==> src/rtl/pt_axi4lite_master.sv <==
// Bridges a one-at-a-time command/response stream onto an AXI4-Lite master port.
// Only one transaction is in flight at a time, and every output comes straight from a flop.
module pt_axi4lite_master #(
   parameter int ADDR_W = 32,
   parameter int DATA_W = 64,
   localparam int STRB_W = DATA_W / 8
) (
   input  logic              i_clk,
   input  logic              i_rst_n,
   input  logic [ADDR_W-1:0] i_cmd_addr,
   input  logic [DATA_W-1:0] i_cmd_data,
   input  logic [STRB_W-1:0] i_cmd_strb,
   input  logic              i_cmd_write,
   input  logic              i_cmd_valid,
   output logic              o_cmd_ready,
   output logic [DATA_W-1:0] o_rsp_data,
   output logic [1:0]        o_rsp_resp,
   output logic              o_rsp_valid,
   input  logic              i_rsp_ready,
   output logic [ADDR_W-1:0] o_awaddr,
   output logic              o_awvalid,
   input  logic              i_awready,
   output logic [DATA_W-1:0] o_wdata,
   output logic [STRB_W-1:0] o_wstrb,
   output logic              o_wvalid,
   input  logic              i_wready,
   input  logic [1:0]        i_bresp,
   input  logic              i_bvalid,
   output logic              o_bready,
   output logic [ADDR_W-1:0] o_araddr,
   output logic              o_arvalid,
   input  logic              i_arready,
   input  logic [DATA_W-1:0] i_rdata,
   input  logic [1:0]        i_rresp,
   input  logic              i_rvalid,
   output logic              o_rready,
   output logic [2:0]        o_state
);

   // Handshakes: a transfer happens on a rising clock edge where valid and ready are both 1.
   // Once a valid is raised, it stays high and its payload stays fixed until that transfer.

   typedef enum logic [2:0] {
      IDLE   = 3'd0,
      WR_REQ = 3'd1,
      WR_RSP = 3'd2,
      RD_REQ = 3'd3,
      RD_RSP = 3'd4,
      RSP    = 3'd5
   } state_t;

   state_t              state, state_n;
   logic                cmd_ready_n, rsp_valid_n, awvalid_n, wvalid_n;
   logic                bready_n, arvalid_n, rready_n;
   logic [DATA_W-1:0]   rsp_data_n, wdata_n;
   logic [1:0]          rsp_resp_n;
   logic [ADDR_W-1:0]   awaddr_n, araddr_n;
   logic [STRB_W-1:0]   wstrb_n;

   assign o_state = state;

   always_ff @(posedge i_clk or negedge i_rst_n) begin
      if (!i_rst_n) begin
         state       <= IDLE;
         o_cmd_ready <= 1'b0;
         o_rsp_data  <= '0;
         o_rsp_resp  <= '0;
         o_rsp_valid <= 1'b0;
         o_awaddr    <= '0;
         o_awvalid   <= 1'b0;
         o_wdata     <= '0;
         o_wstrb     <= '0;
         o_wvalid    <= 1'b0;
         o_bready    <= 1'b0;
         o_araddr    <= '0;
         o_arvalid   <= 1'b0;
         o_rready    <= 1'b0;
      end else begin
         state       <= state_n;
         o_cmd_ready <= cmd_ready_n;
         o_rsp_data  <= rsp_data_n;
         o_rsp_resp  <= rsp_resp_n;
         o_rsp_valid <= rsp_valid_n;
         o_awaddr    <= awaddr_n;
         o_awvalid   <= awvalid_n;
         o_wdata     <= wdata_n;
         o_wstrb     <= wstrb_n;
         o_wvalid    <= wvalid_n;
         o_bready    <= bready_n;
         o_araddr    <= araddr_n;
         o_arvalid   <= arvalid_n;
         o_rready    <= rready_n;
      end
   end

   always_comb begin
      state_n     = state;
      cmd_ready_n = o_cmd_ready;
      rsp_data_n  = o_rsp_data;
      rsp_resp_n  = o_rsp_resp;
      rsp_valid_n = o_rsp_valid;
      awaddr_n    = o_awaddr;
      awvalid_n   = o_awvalid;
      wdata_n     = o_wdata;
      wstrb_n     = o_wstrb;
      wvalid_n    = o_wvalid;
      bready_n    = o_bready;
      araddr_n    = o_araddr;
      arvalid_n   = o_arvalid;
      rready_n    = o_rready;

      case (state)
         IDLE: begin
            cmd_ready_n = 1'b1;
            if (i_cmd_valid && o_cmd_ready) begin
               cmd_ready_n = 1'b0;
               if (i_cmd_write) begin
                  awaddr_n  = i_cmd_addr;
                  wdata_n   = i_cmd_data;
                  wstrb_n   = i_cmd_strb;
                  awvalid_n = 1'b1;
                  wvalid_n  = 1'b1;
                  state_n   = WR_REQ;
               end else begin
                  araddr_n  = i_cmd_addr;
                  arvalid_n = 1'b1;
                  state_n   = RD_REQ;
               end
            end
         end
         WR_REQ: begin
            // AW and W retire independently; B is only accepted once both have gone.
            if (o_awvalid && i_awready) awvalid_n = 1'b0;
            if (o_wvalid && i_wready)   wvalid_n  = 1'b0;
            if (!awvalid_n && !wvalid_n) begin
               bready_n = 1'b1;
               state_n  = WR_RSP;
            end
         end
         WR_RSP: begin
            if (i_bvalid && o_bready) begin
               rsp_resp_n  = i_bresp;
               rsp_data_n  = '0;
               rsp_valid_n = 1'b1;
               bready_n    = 1'b0;
               state_n     = RSP;
            end
         end
         RD_REQ: begin
            if (o_arvalid && i_arready) begin
               arvalid_n = 1'b0;
               rready_n  = 1'b1;
               state_n   = RD_RSP;
            end
         end
         RD_RSP: begin
            if (i_rvalid && o_rready) begin
               rsp_data_n  = i_rdata;
               rsp_resp_n  = i_rresp;
               rsp_valid_n = 1'b1;
               rready_n    = 1'b0;
               state_n     = RSP;
            end
         end
         RSP: begin
            if (i_rsp_ready) begin
               rsp_valid_n = 1'b0;
               cmd_ready_n = 1'b1;
               state_n     = IDLE;
            end
         end
         default: state_n = IDLE;
      endcase
   end

endmodule

==> config.mk <==
export PLATFORM = ihp-sg13g2
export DESIGN_NAME = pt_axi4lite_master
export DESIGN_NICKNAME = d
export VERILOG_FILES = /design/src/rtl/pt_axi4lite_master.sv
export SDC_FILE = /design/constraint.sdc
export NUM_CORES = 1
export LEC_CHECK = 0
export BUFFER_PORTS_ARGS = -buffer_cell sg13g2_buf_2
export CAP_MARGIN = 40
export CELL_PAD_IN_SITES_DETAIL_PLACEMENT = 0
export CELL_PAD_IN_SITES_GLOBAL_PLACEMENT = 1
export CORE_MARGIN = 24
export CORE_UTILIZATION = 35
export DETAILED_ROUTE_END_ITERATION = 10
export PLACE_DENSITY_LB_ADDON = 0.1
export SETUP_SLACK_MARGIN = 0.02
export SLEW_MARGIN = 20
export SYNTH_ARGS = -nofsm -noshare
export SYNTH_HDL_FRONTEND = slang
export SYNTH_SLANG_ARGS = --single-unit
export TNS_END_PERCENT = 50
==> constraint.sdc <==
create_clock -name i_clk -period 1 [get_ports i_clk]
set_input_delay 0.1 -clock i_clk [delete_from_list [all_inputs] [get_ports i_clk]]
set_output_delay 0.1 -clock i_clk [all_outputs]
set_load 0.05 [all_outputs]
# [Yosys cells after proc, flatten, opt, wreduce, memory -nomap -nowiden]
# Index checks and enable logic that the tools add are counted.
[word_totals] regBits=212 in_bits=182 out_inout_bits=212 word_cells=94
[op_classes] n_eq_ne=13 n_mux=39 bitwise_logic=1 n_reduce_logical=27
[op_table] op="two-way mux 64 bit" count=2
[op_table] op="case mux 64 bit (2 select lines)" count=1
[op_table] op="two-way mux 1 bit" count=18
[op_table] op="two-way mux 3 bit" count=6
[op_table] op="case mux 3 bit (6 select lines)" count=1
[op_table] op="AND reduction 3 bit" count=6
[op_table] op="!= test 2 bit, second input constant" count=8
[op_table] op="case mux 1 bit (2 select lines)" count=6
[op_table] op="nonzero test 2 bit" count=6
[op_table] op="AND reduction 4 bit" count=2
[op_table] op="logical AND 1 bit" count=7
[op_table] op="equality test 3 x 2 -> 1 bit, second input constant" count=2
[op_table] op="equality test 3 bit, second input constant" count=2
[op_table] op="two-way mux 2 bit" count=3
[op_table] op="AND reduction 6 bit" count=1
[op_table] op="case mux 2 bit (2 select lines)" count=1
[op_table] op="equality test 3 x 1 -> 1 bit, second input constant" count=1
[op_table] op="zero test 3 bit" count=1
[op_table] op="case mux 1 bit (3 select lines)" count=1
[op_table] op="nonzero test 3 bit" count=1
[op_table] op="zero test 1 bit" count=2
[op_table] op="AND reduction 2 bit" count=1
[op_table] op="inverter 1 bit" count=1

# [Depth between registers and ports, before layout]
# Gate-level depths: netlist of run 1.
[depth] depth_word=7 mapped_depth=8 ltp_nobuf=5

# [Worst setup path after synthesis of run 1]
# Ideal clock, no wire load.
[synth_timing] path_type="flip-flop to flip-flop" start="reg state[1] (netlist: o_state[1])" end="reg o_rsp_resp[0]" arrival_time_ns=1.157 required_time_ns=0.877 setup_slack_ns=-0.281 stages_incl_launch_ff=8 path_cell_list="dfrbpq_1 buf_8 nor2_1 and2_2 a21o_1 nor3_2 buf_8 mux2_1"
[synth_between] elab_chain_cells=3 elab_cells_between_ends=7 classes_between="4 x eq/ne; 1 x mux; 2 x reduce/logical"
[synth_lines] item="from (decl)" line_no="52" source="state_t state, state_n;"
[synth_lines] item="from (signal assigned)" line_no="79" source="state <= state_n;"
[synth_lines] item="equality test 3 bit or equality test 3 x 2 -> 1 bit (tied branches)" line_no="112" source="case (state)"
[synth_lines] item="!= test 2 bit (no source line) or nonzero test 2 bit (tied branches)"
[synth_lines] item="AND reduction 3 bit (no source line)"
[synth_lines] item="to (signal assigned)" line_no="82" source="o_rsp_resp <= rsp_resp_n;"
[synth_lines] item="to (decl)" line_no="17" source="output logic [1:0] o_rsp_resp,"
# Several ways; a longest one is shown, not always the timed one.
# A chain may end at the register's enable or synchronous reset.

# [Worst setup path in the final report of run 1]
[layout_timing] start="reg state[2] (netlist: o_state[2])" end="reg state[0] (netlist: o_state[0])"
[layout_between] elab_chain_cells=3 elab_cells_between_ends=14 classes_between="11 x eq/ne; 1 x mux; 2 x reduce/logical"
[layout_lines] item="equality test 3 x 2 -> 1 bit, or another cell as far along" line_no="112"
[layout_lines] item="!= test 2 bit (no source line)"
[layout_lines] item="AND reduction 6 bit (no source line)"
# Several ways; a longest one is shown, not always the timed one.

==> results.md, run 1 <==
- The flow ran to the end, but the final reports show violations.
- The checks that failed: setup timing.
- The fmax is about 880 MHz.
- Across all setup checks in the final design, the least slack found is -133.5 ps.
- The total power density per cell area is 1465 nW/um^2.
- The non-filler instance count after layout is 1350.
- The Metal3 wirelength from detailed routing is 20910 um.
- The number of warnings reported in the yosys synthesis log is 1.
- The final route contains 6983 vias.
- TritonCTS built the clock tree.
- The cell count after synthesis is approximately 640.
- The finished layout cell area is 25840 um^2.
- For the worst setup path, the data arrival time is 1310 ps.
- For this configuration, the core starts out at a cell density of 36.10%.
- 394 I/O pins were placed.
- Among all flip-flop cells after synthesis, the most frequent one is dfrbpq_1.
- The count of maximum capacitance violations is 0.
- The slew at the pin with the worst max-slew slack is 249.4 ps.
- The total overflow left after global routing is 0.
- The global-route wire length before repair is 62730 um.
- The worst setup skew after layout is between 10 and 15 ps.
- The register bit total from synthesis is 212.
- The total of fill cells in the finished design is 2085.
- The critical path is of the reg2reg type.
- The height of the die is approximately 260 um.
- The global routing stage identified its most utilized layer as Metal2.
- The half-perimeter wire length after placement is 34300 um.
- The number of global-route vias before repair is 7883.
- In the routed layout, each cell is associated on average with a via count of 5.173.
- Global routing consumed, on the Metal3 layer, 14.59% of the routing resources.
- The area share of the largest cell type after synthesis is 67.19%.
- Global routing used 19.96% of the available Metal2 tracks.
- The count of TritonRoute iterations in the first routing pass is 4.
- The worst hold path class is in2reg.
- For this run, the total global-route usage over all layers was measured as 8.510%.
- Headroom to the max-slew limit came out at around 90%.
- The largest voltage drop on the vdd net is roughly 13 mV.
- The routed length per placed instance is 32.66 um.
- The total wire length is about 44000 um.
- For flop-to-flop paths, the worst setup slack is -130 ps.
- On the critical path, the stage with the largest delay is an instance of mux2_1.
- The commonest cells after synthesis are 212 x dfrbpq_1, 143 x mux2_1, 73 x inv_1, 72 x nand2_1, 67 x o21ai_1.
- The number of distinct standard cells referenced by the synthesized netlist is 25.
- The amount of wire on Metal4 after detailed routing is 394 um.
- The net count after synthesis is 823.
- The post-cts hold buffer count is about 170.
- Timing analysis after detailed placement gives a worst setup slack of -177.3 ps.
- The diode insertion count for antenna repair is 0.
- The floorplan step defined a core boundary enclosing 42820 um^2.
- The area of the die is 66640 um^2.
- The number of tap cells added at floorplan is 0.
- The detailed-routing wirelength on Metal2 is 22780 um.
- The placed instances occupy a cell area of 19990 um^2.
- Subtracting the final worst setup slack from the clock period gives about 1100 ps.
- The clock transition time at the flip-flop clock pins of the worst setup and hold paths is 30 ps.
- The largest net degree at the start of global routing is 9.
- Setup repair after global routing could not meet its margin everywhere.
- The layout overhead on the synthesized area is 67.20%.
- The placer congestion estimate is 0.5865.
- The detailed router's first-iteration violation count is between 200 and 250.
- The residual antenna-violating net count after detailed routing is 0.
- The max-fanout violation count is 0.
- The required time of the worst setup path is 1180 ps.
- Yosys attributes the largest share of cell area to dfrbpq_1 67%, mux2_1 17%, o21ai_1 3.9%.
- Setup violations remaining at the end of the flow were counted as 202.
- At the end of the flow, the number of nets in the layout was 1532.
- The category of the worst setup path launch point is a flop.
- The initialized floorplan defines 54 standard-cell rows.
- Traced cell by cell, the critical path runs through buf_1 > and2_2 > a21o_1 > buf_2 > nor4_2 > mux2_1.
- The worst setup path is captured at a flop.
- The DRC violations left is 0.
- The share of the Yosys chip area taken by registers is between 60% and 70%.
- The post-synthesis average cell area is 24.11 um^2.
- The buffer depth of the longest clock path is 3.
- The max-slew violation count is 0.
- The share of final-layout standard cells stronger than drive strength 1 is between 40 and 50%.
- The width of the chip is approximately 260 um.
- The worst-skew pair later-pin latency is between 300 and 400 ps.
- The cell area after synthesis is 15460 um^2.
- The most common cell in the synthesized netlist is dfrbpq_1.
- The biggest area contributor in the post-synthesis netlist is dfrbpq_1.
- The utilization after layout is 60.36%.
- The H-tree was split into 2 levels.
- Dividing the final minimum period by the clock period gives 113.4%.
- The Metal4 demand-to-capacity share in global routing is 0%.
- In this run the worst path has a maximum fanout of 5.
- The count of final hold-check violations is 0.
- The clock net sink count is approximately 210.
- The largest single stage delay on the critical path is ~220 ps.
- The number of I/O port buffers is 393.
- The number of placed cells counting well taps is 1122.
- The cell chosen for the clock root is buf_8.
- The number of antenna violations at the first check in global routing is 0.
- The static leakage is 1.342 uW.
- The total CTS buffers is 32.
metrics by stage:
| stage | hold WS (ps) | setup TNS [ps] | power [uW] |
|---|---|---|---|
| 6_report | 1.705 | -12890 | 37870 |
| 5_1_grt | -27.58 | -28250 | 39200 |
| 4_1_cts | -26.21 | -18610 | 37630 |
| 3_5_place_dp | 241.2 | -23310 | 29420 |
| 3_3_place_gp | 242.4 | -18050 | 29390 |
| 2_1_floorplan | 168.9 | -25940 | 25120 |
sequential cells by signal, summed over array words and instances, names as in the netlist:
signal	count
o_awaddr	32
o_rsp_data	64
o_arvalid	1
o_cmd_ready	1
o_wvalid	1
o_bready	1
o_rsp_valid	1
o_wstrb	8
o_state	3
o_rsp_resp	2
o_rready	1
o_wdata	64
o_awvalid	1
o_araddr	32
path summary, 6_finish.rpt:
check / start / end / cells past startpoint
hold reg to reg: o_rsp_data[52]$_DFFE_PN0P_ / o_rsp_data[52]$_DFFE_PN0P_ / 2
max in group asynchronous: i_rst_n / o_wdata[28]$_DFFE_PN0P_ / 3
setup reg to reg: o_state[2]$_DFFE_PN0P_ / o_state[0]$_DFFE_PN0P_ / 6
setup / recovery: o_state[2]$_DFFE_PN0P_ / o_state[0]$_DFFE_PN0P_ / 6
min in group asynchronous: i_rst_n / o_araddr[12]$_DFFE_PN0P_ / 2
hold / removal: i_cmd_addr[7] / o_awaddr[7]$_DFFE_PN0P_ / 2
cell type report:
class / instances / area (um^2) / share of cell area [%]
clock buffers: 33 / 1388 / 5.371
clock inverters: 1 / 10.89 / 0.04212
inverters: 73 / 397.4 / 1.537
multi-input cells: 322 / 4286 / 16.58
flip-flops and latches: 212 / 10390 / 40.21
repair buffers: 709 / 9370 / 36.25
layer usage:
metal | up-vias | part of all wire (%)
Metal1 | 3725 | -
Metal2 | 3221 | 52
Metal3 | 37 | 47
Metal4 | 0 | 0.89
Metal5 | - | 0
power breakdown:
group / switching, uW / total [uW] / internal (uW)
combinational: 8320 / 14200 / 5880
sequential: 1040 / 16800 / 15800
clock: 2410 / 6830 / 4420
total: 11800 / 37900 / 26100
repair_timing:
item | 4_1_cts | 5_1_grt
pin swaps | 30 | 9
hold endpoints to repair | 201 | 2
setup endpoints to repair | 208 | 211
setup buffers | 16 | 9
resized for setup | 86 | 54
critical path: cells and delay by family (launching register included):
| kind | cells | cell delay (ps) |
|---|---|---|
| DFF | 1 | 200 |
| muxes | 1 | 220 |
| AOI/OAI and AO/OA | 1 | 130 |
| and+or+nand+nor | 2 | 300 |
| buffers and inverters | 2 | 170 |
cell usage in the layout, fill, tap and decap left out:
cell	n
nand3_1	1
a21o_1	1
buf_1	49
and2_2	1
and2_1	4
nand4_1	1
dlygate4sd3_1	169
nand2b_2	1
nand2_2	33
buf_8	30
dfrbpq_1	208
o21ai_1	67
nor2_1	3
inv_4	1
dfrbpq_2	4
buf_2	423
nand2_1	39
nor2b_2	4
buf_16	67
nor2_2	3
nor2b_1	2
a21oi_1	6
nor4_2	1
buf_4	4
nand2b_1	1
mux2_1	143
or2_1	2
nor3_2	4
a22oi_1	5
inv_1	73
cell families (layout without fill, tap and decap cells):
logic type	count (synthesis)	after routing	share of synthesized area (%)
AO/OA/AOI/OAI	79	79	4.718
buffers and inverters	107	816	6.092
flip-flops	212	212	67.19
multiplexers	143	143	16.79
AND/OR/NAND/NOR	100	100	5.212
(Power assumes the default switching activity.)
==> inputs of run 2 (changes only) <==
- CORE_UTILIZATION: 35 -> 39
- clock period: 1 -> 1.1 ns (I/O delays scaled with it)
==> results.md, run 2 (synthesis gave the netlist of run 1 again) <==
- The worst-case IR drop observed on VDD is 15.64 mV.
- The cell at the slowest stage of the critical path is mux2_1.
- The fraction of the cycle the final worst path needs is 101.5%.
- The number of placed cells counting well taps is around 1100.
- The max-fanout violation count was 0.
- The floorplan has 52 rows.
- The cell repeated most along the worst path is buf_1.
- The cell family contributing the most delay on the critical path is simple AND/OR/NAND/NOR gates.
- The worst hold slack across all endpoints is approximately 28 ps.
- The final route contains roughly 7000 vias.
- The required time of the worst setup path is ~1300 ps.
- The number of global-route vias before repair is between 7000 and 8000.
- The combined area of the multi-input logic cells is between 4000 and 5000 um^2.
- STA classifies the critical path endpoint as a flop.
- The depth of the most critical reg-to-reg path is 6.
- STA classifies the critical path startpoint as a flop.
- The count of buffers added on input and output ports is 393.
- The level count of the clock H-tree is 2.
- Once layout is complete, the cells apart from fillers number 1345.
- The number of antenna diodes in the final layout is 0.
- The source of the critical timing path is o_state[2]$_DFFE_PN0P_.
- The total of fill cells in the finished design is 1835.
- The count of maximum capacitance violations is 0.
- The height of the die is 247.1 um.
- The static leakage is approximately 1.1 uW.
- The width of the chip is approximately 250 um.
- The share of final-layout standard cells stronger than drive strength 1 is 38.81%.
- Setup slack on the critical path of the routed design comes to -16.06 ps.
- The worst hold path class is in2reg.
- The largest net degree at the start of global routing is 9.
- The first global-routing pass estimated 61910 um of wire.
- The global-route usage over all layers is a little under a tenth.
- The average vias per placed instance is 5.225.
- The final reports fail on setup timing.
- The worst register-to-register path ends at o_state[1]$_DFFE_PN0P_.
- After clock tree synthesis, the clock-pin slew on the worst setup and hold paths is 30 ps.
- The setup TNS is -128.1 ps.
- The number of tap cells added at floorplan is 0.
- The reg-to-reg setup timing slack is -20 ps.
- Global routing finished with a remaining overflow of 0.
- The number of antenna violations at the first check in global routing was 0.
- The detailed router's first-iteration violation count is 311.
- The utilization after layout is 64.48%.
- Counting I/O delays and the setup requirement, the final critical path takes 1116 ps.
- In the routed design, unresolved DRC markers number 0.
- The starting density of the core is 39.57%.
- The number of stages on the worst setup path is 6.
- Together, buffers and inverters on the worst path number 2.
- The flow ran to the end, but the final reports show violations.
- The worst setup path category is reg2reg.
- The most critical setup path has its endpoint at o_state[1]$_DFFE_PN0P_.
- The startpoint of the lowest-slack register-to-register path is o_state[2]$_DFFE_PN0P_.
- The signal arrival time at the worst endpoint is 1290 ps.
- The delay contributed by the slowest stage of the critical path is 210 ps.
- The total CTS buffers is 32.
- The tree is rooted in a buf_8.
- The wire-length estimate of the detail-placed layout is 33230 um.
- The residual antenna-violating net count after detailed routing is 0.
- The highest net fanout along the worst path is 6.
- The total of endpoints with negative setup slack in the final report is 25.
- Across the routed clock network, the largest skew measured is 8.126 ps.
- The relative max-transition margin is 90.57%.
- The count of TritonRoute iterations in the first routing pass is 4.
- Compared with the post-synthesis result, the final layout area differs by 62.95%.
- The area of the core region is around 39000 um^2.
- Walking the worst path, the cells encountered are buf_1 > and2_2 > a21o_1 > buf_1 > nor4_2 > mux2_1.
- Clock tree synthesis found a total of 212 sinks.
- The routed length per placed instance is between 30 and 40 um.
- The largest registers in the layout are o_rsp_data: 64 flops, o_wdata: 64 flops.
- The top-level I/O count is 394.
- After detailed routing, the total wire length is 43370 um.
- The max-slew violation count is 0.
- The total area of sequential cells is 10390 um^2.
- For this run, the top clock speed supported by timing is 896.0 MHz.
- The worst-skew pair later-pin latency is 300 ps.
- The count of final hold-check violations came to 0.
- For this design the ratio of total power to cell area is 1347 nW/um^2.
- The net count of the finished layout is between 1500 and 2000.
- The buffer depth of the longest clock path is 3.
- The congestion estimate from routability-driven global placement came to 0.5953.
- Leaving out fill and tap cells, the most frequent cells in the layout are 409 x buf_2, 208 x dfrbpq_1, 168 x dlygate4sd3_1, 143 x mux2_1, 73 x inv_1.
- The floorplan step defined a die boundary enclosing 61050 um^2.
- The slew at the pin with the worst max-slew slack is between 200 and 250 ps.
- Setup repair after global routing could not meet its margin everywhere.
- TritonCTS built the clock tree.
- The leading cell type in the layout, fill and taps excluded is buf_2.
## run 2: changes by cell type in the layout (fill, tap and decap cells not counted)
cell / before / now
buf_16: 67 / 52
buf_1: 49 / 68
buf_8: 30 / 36
nand2_2: 33 / 4
nand2_1: 39 / 68
nor2_1: 3 / 5
nor2_2: 3 / 1
dlygate4sd3_1: 169 / 168
buf_2: 423 / 409
## run 2: area by class of cell
type / instances / share of cell area (%)
inverter: 73 / 1.578
timing repair buffer: 704 / 35.04
multi-input combinational: 322 / 16.57
sequential: 212 / 41.26
clock buffer: 33 / 5.511
clock inverter: 1 / 0.04322
## run 2: worst min-delay path by stage
stage | depth (start not counted) | to | start | slack, ps
after floorplan | 1 | o_awvalid$_DFFE_PN0P_ | i_awready | 180
after global placement | 2 | o_wvalid$_DFFE_PN0P_ | i_wready | 250
after detailed placement | 2 | o_awvalid$_DFFE_PN0P_ | i_awready | 260
after CTS | 2 | o_araddr[29]$_DFFE_PN0P_ | i_cmd_addr[29] | 1
after global routing | 2 | o_araddr[18]$_DFFE_PN0P_ | i_cmd_addr[18] | 2
final | 2 | o_awaddr[29]$_DFFE_PN0P_ | i_cmd_addr[29] | 30
## run 2: layer usage
layer	global-route usage, %	routed length (um)	vias up	part of all wire [%]
Metal1	-	-	3710	-
Metal2	22.64	23500	3247	54
Metal3	14.40	19190	71	44
Metal4	0	673	0	1.6
Metal5	0	0	-	0
## run 2: repair_timing
| action | 4_1_cts | 5_1_grt |
|---|---|---|
| setup buffers | 9 | 20 |
| resized for setup | 43 | 34 |
| endpoints found under the hold margin | 194 | 0 |
| pin swaps | 2 | 4 |
| setup endpoints to repair | 201 | 194 |
| hold buffers | 168 | 0 |
## run 2: metrics by stage
stage / area [um^2] / total power [uW] / setup slack (ps)
final: 25190 / 33920 / -16.06
after global routing: 25190 / 35110 / -93.03
after CTS: 24520 / 33700 / -10.25
after detailed placement: 19880 / 26750 / -130.6
after global placement: 19880 / 26720 / -107.0
after floorplan: 15630 / 22830 / -73.05
## run 2: report_power, final
part	total [uW]	switching (uW)	internal, uW
combinational	12400	7430	4960
clock	6180	2160	4020
sequential	15300	978	14400
total	33900	10600	23300
==> inputs of run 3 (changes only) <==
- ABC_AREA: unset -> 1
- TNS_END_PERCENT: 50 -> 10
==> results.md, run 3 <==
- The number of global-route vias before repair came to 8229.
- The net count of the finished layout is about 1600.
- The worst hold path passes through 3 cells.
- The total of fill cells in the finished design is 1892.
- The required time of the worst setup path is ~1300 ps.
- Of the available clock period, the critical path in the final layout requires 102.3%.
- The cell chosen for the clock root is buf_8.
- IR analysis of the VDD net gives a maximum drop of 27.92 mV.
- 394 I/O pins were placed.
- The global-route usage over all layers is 9.312%.
- Clock tree synthesis inserted a total of 32 buffers.
- The clock transition time at the flip-flop clock pins of the worst setup and hold paths is 30 ps.
- After global routing the overflow that remains totals 0.
- The layout overhead on the synthesized area is 58.03%.
- The height of the die is 248.3 um.
- The worst setup path is captured at a flop.
- The area of the die is 61640 um^2.
- In this run, the number of DRC markers left after iteration 0 of detailed routing was 416.
- Using the TritonRoute via totals, the vias-per-cell ratio works out to 5.330.
- The total area of sequential cells is 10390 um^2.
- The worst setup path category is reg2reg.
- The endpoint identified for the worst register-to-register timing path is o_wdata[16]$_DFFE_PN0P_.
- Cells with a size suffix above 1 make up between 30% and 40% of the layout.
- The startpoint of the tightest hold check path is i_cmd_addr[25].
- Together, buffers and inverters on the worst path number 5.
- The library cell occupying the most area in the post-synthesis netlist is dfrbpq_1.
- The leading cell type in the layout, fill and taps excluded is buf_2.
- The clock net sink count is about 210.
- The analysis attributes to cell leakage a power of 1.164 uW.
- After synthesis, the cell types taking the most area are dfrbpq_1 66%, mux2_1 8.4%, o21ai_1 6.1%.
- After detailed routing, the average wire length per cell comes to between 30 and 40 um.
- The most common cell in the synthesized netlist is dfrbpq_1.
- Based on the critical path, the design can be clocked at up to 888.5 MHz.
- The cell count after synthesis came out at 756.
- The largest registers in the layout are o_rsp_data: 64 flops, o_wdata: 64 flops.
- The register bit total from synthesis is 212.
- The dominant delay contributor by cell family on the critical path is buffers and inverters.
- The area of the core region is 39340 um^2.
- The number of warnings reported in the yosys synthesis log is 1.
- The run finished, with violations left.
- The most used flip-flop cell after synthesis is dfrbpq_1.
- Walking the worst path, the cells encountered are inv_2 > nand2_2 > buf_1 > nor3_2 > buf_8 > buf_8 > buf_16 > mux2_1.
- Buffers placed on the I/O ports in this run total between 300 and 400.
- The pre-antenna-repair detailed-routing pass consisted of 4 iterations.
- In this run, distinct cell masters in the synthesized netlist total 21.
- The max-slew violation count is 0.
- The TritonCTS clock tree is built.
- The max-fanout violation count was 0.
- On the worst path, the slowest cell contributes a delay of 230 ps.
- The commonest cells after synthesis are 212 x dfrbpq_1, 121 x nand2_1, 106 x o21ai_1, 104 x inv_1, 72 x mux2_1.
- In this design, the critical path's most frequently occurring cell is buf_8.
- The number of tap cells added at floorplan is 0.
- The total of endpoints with negative setup slack in the final report is 36.
- The floorplan has 52 rows.
- For this configuration, the core starts out at a cell density of 39.76%.
- The slew at the pin with the worst max-slew slack is ~270 ps.
- The path with the worst hold slack has its endpoint at o_awaddr[25]$_DFFE_PN0P_.
- The repair_antennas step left the layout with diodes totalling 0.
- The count of nets left with antenna violations once routing finished came out at 0.
- The worst hold slack across all endpoints is 19.22 ps.
- At the end of routability-driven placement, the weighted congestion stood at 0.6194.
- In the final layout, the multi-input gates occupy 4055 um^2.
- The first global-routing pass estimated 64520 um of wire.
- The smallest clock period supported by the final layout is computed as between 1000 and 1500 ps.
- Dividing the synthesized area by the synthesized cell count gives 20.69 um^2.
- Dividing total power by cell area gives a power density of 1480 nW/um^2.
- After synthesis, flip-flops and latches occupy 66.39% of the total area.
- The width of the chip is 248.3 um.
- The checks that failed: setup timing.
- After layout, the worst setup slack is -25.51 ps.
- For this design, the slowest cell found on the critical path is dfrbpq_2.
- The buffer depth of the longest clock path is 3.
- The cell area after synthesis is 15640 um^2.
- The later pin in the worst-skew pair is clocked with a latency of 300 ps.
- The largest net degree at the start of global routing is 9.
- CTS built an H-tree with a depth of 2.
- The half-perimeter wire length after placement is 34650 um.
- The highest net fanout along the worst path is 8.
- The worst setup path is launched from a flop.
- The sum of internal, switching and leakage power is around 37000 uW.
- The count of final hold-check violations was 0.
- The tightest min-delay check is of the in2reg type.
- The via total after detailed routing is 7680.
- The worst setup skew after layout is 7.830 ps.
- The DRC violations left is 0.
- At the worst endpoint, the arrival time is approximately 1300 ps.
- The top cell types in the final layout, fill and taps aside, are 426 x buf_2, 208 x dfrbpq_1, 158 x dlygate4sd3_1, 118 x nand2_1, 106 x o21ai_1.
- The worst pin sits at a relative slew slack of 89.21%.
- The startpoint of the lowest-slack register-to-register path is o_state[2]$_DFFE_PN0P_.
- Setup total negative slack on the finished layout was measured at -313.1 ps.
- The net count after synthesis is roughly 940.
- The reg-to-reg setup timing slack is -30 ps.
- The count of maximum capacitance violations is 0.
- The number of antenna violations at the first check in global routing was 0.
- Setup repair after global routing could not meet its margin everywhere.
- The depth of the most critical reg-to-reg path is 8.
- After detailed routing, the total wire length is between 40000 and 50000 um.
- In this run the biggest area consumer among cell types represents 66.39% of the synthesized area.
## run 3: power breakdown
group | total, uW | switching [uW] | internal [uW]
logic | 14100 | 9280 | 4820
registers | 16300 | 1140 | 15200
clock network | 6170 | 2150 | 4020
## run 3: worst max path at each step
| stage | cells after the start | end | slack [ps] | startpoint |
|---|---|---|---|---|
| 2_1_floorplan | 9 | o_rsp_data[0]$_DFFE_PN0P_ | 20 | o_state[2]$_DFFE_PN0P_ |
| 3_3_place_gp | 6 | o_wstrb[4]$_DFFE_PN0P_ | 6 | o_state[0]$_DFFE_PN0P_ |
| 3_5_place_dp | 6 | o_wdata[3]$_DFFE_PN0P_ | -50 | o_state[0]$_DFFE_PN0P_ |
| 4_1_cts | 9 | o_araddr[19]$_DFFE_PN0P_ | -30 | o_state[1]$_DFFE_PN0P_ |
| 5_1_grt | 9 | o_araddr[15]$_DFFE_PN0P_ | -100 | o_state[0]$_DFFE_PN0P_ |
| 6_report | 8 | o_wdata[16]$_DFFE_PN0P_ | -30 | o_state[2]$_DFFE_PN0P_ |
## run 3: area by class of cell
type | count | area share (%)
Multi-Input combinational cell | 399 | 16.40
Sequential cell | 212 | 42.04
Timing Repair Buffer | 690 | 33.50
Clock buffer | 33 | 5.615
Inverter | 106 | 2.400
Clock inverter | 1 | 0.04404
## run 3: timing repair
item                                    in CTS  in global routing
gates resized for setup                     11                 69
setup buffers                                7                 12
endpoints found under the setup margin      85                186
hold buffers                               150                  8
pin swaps                                    3                 16
endpoints found under the hold margin      166                 10
## run 3: worst reg2reg max path, stage delays in order (launching register included)
cell and delay, ps:
dfrbpq_2 230, inv_2 60, nand2_2 60, buf_1 80, nor3_2 110, buf_8 140
buf_8 110, buf_16 80, mux2_1 150
## run 3: stage by stage
stage	area (um^2)	setup WS, ps	cells	util, %
3_5_place_dp	19940	-45.72	1230	50.68
6_report	24720	-25.51	1441	62.83
4_1_cts	23960	-33.63	1421	60.90
5_1_grt	24720	-97.84	1441	62.83
3_3_place_gp	19940	5.828	1230	50.68
2_1_floorplan	15650	23.41	756	-
## run 3: kinds of logic (layout without fill, tap and decap cells)
family,count (synthesis),after routing,share of synthesized area [%]
multiplexers,72,72,8.351
AND/OR/NAND/NOR,186,186,9.070
AO/OA/AOI/OAI,141,141,8.177
flip-flops,212,212,66.39
buffers and inverters,145,830,8.014
## run 3: metal layers
metal / wire length [um] / track usage (%) / vias up
Metal3: 20940 / 15.50 / 91
Metal5: 6 / 0 / -
Metal4: 745 / 0.05610 / 2
Metal1: - / - / 3973
Metal2: 24120 / 22.36 / 3614
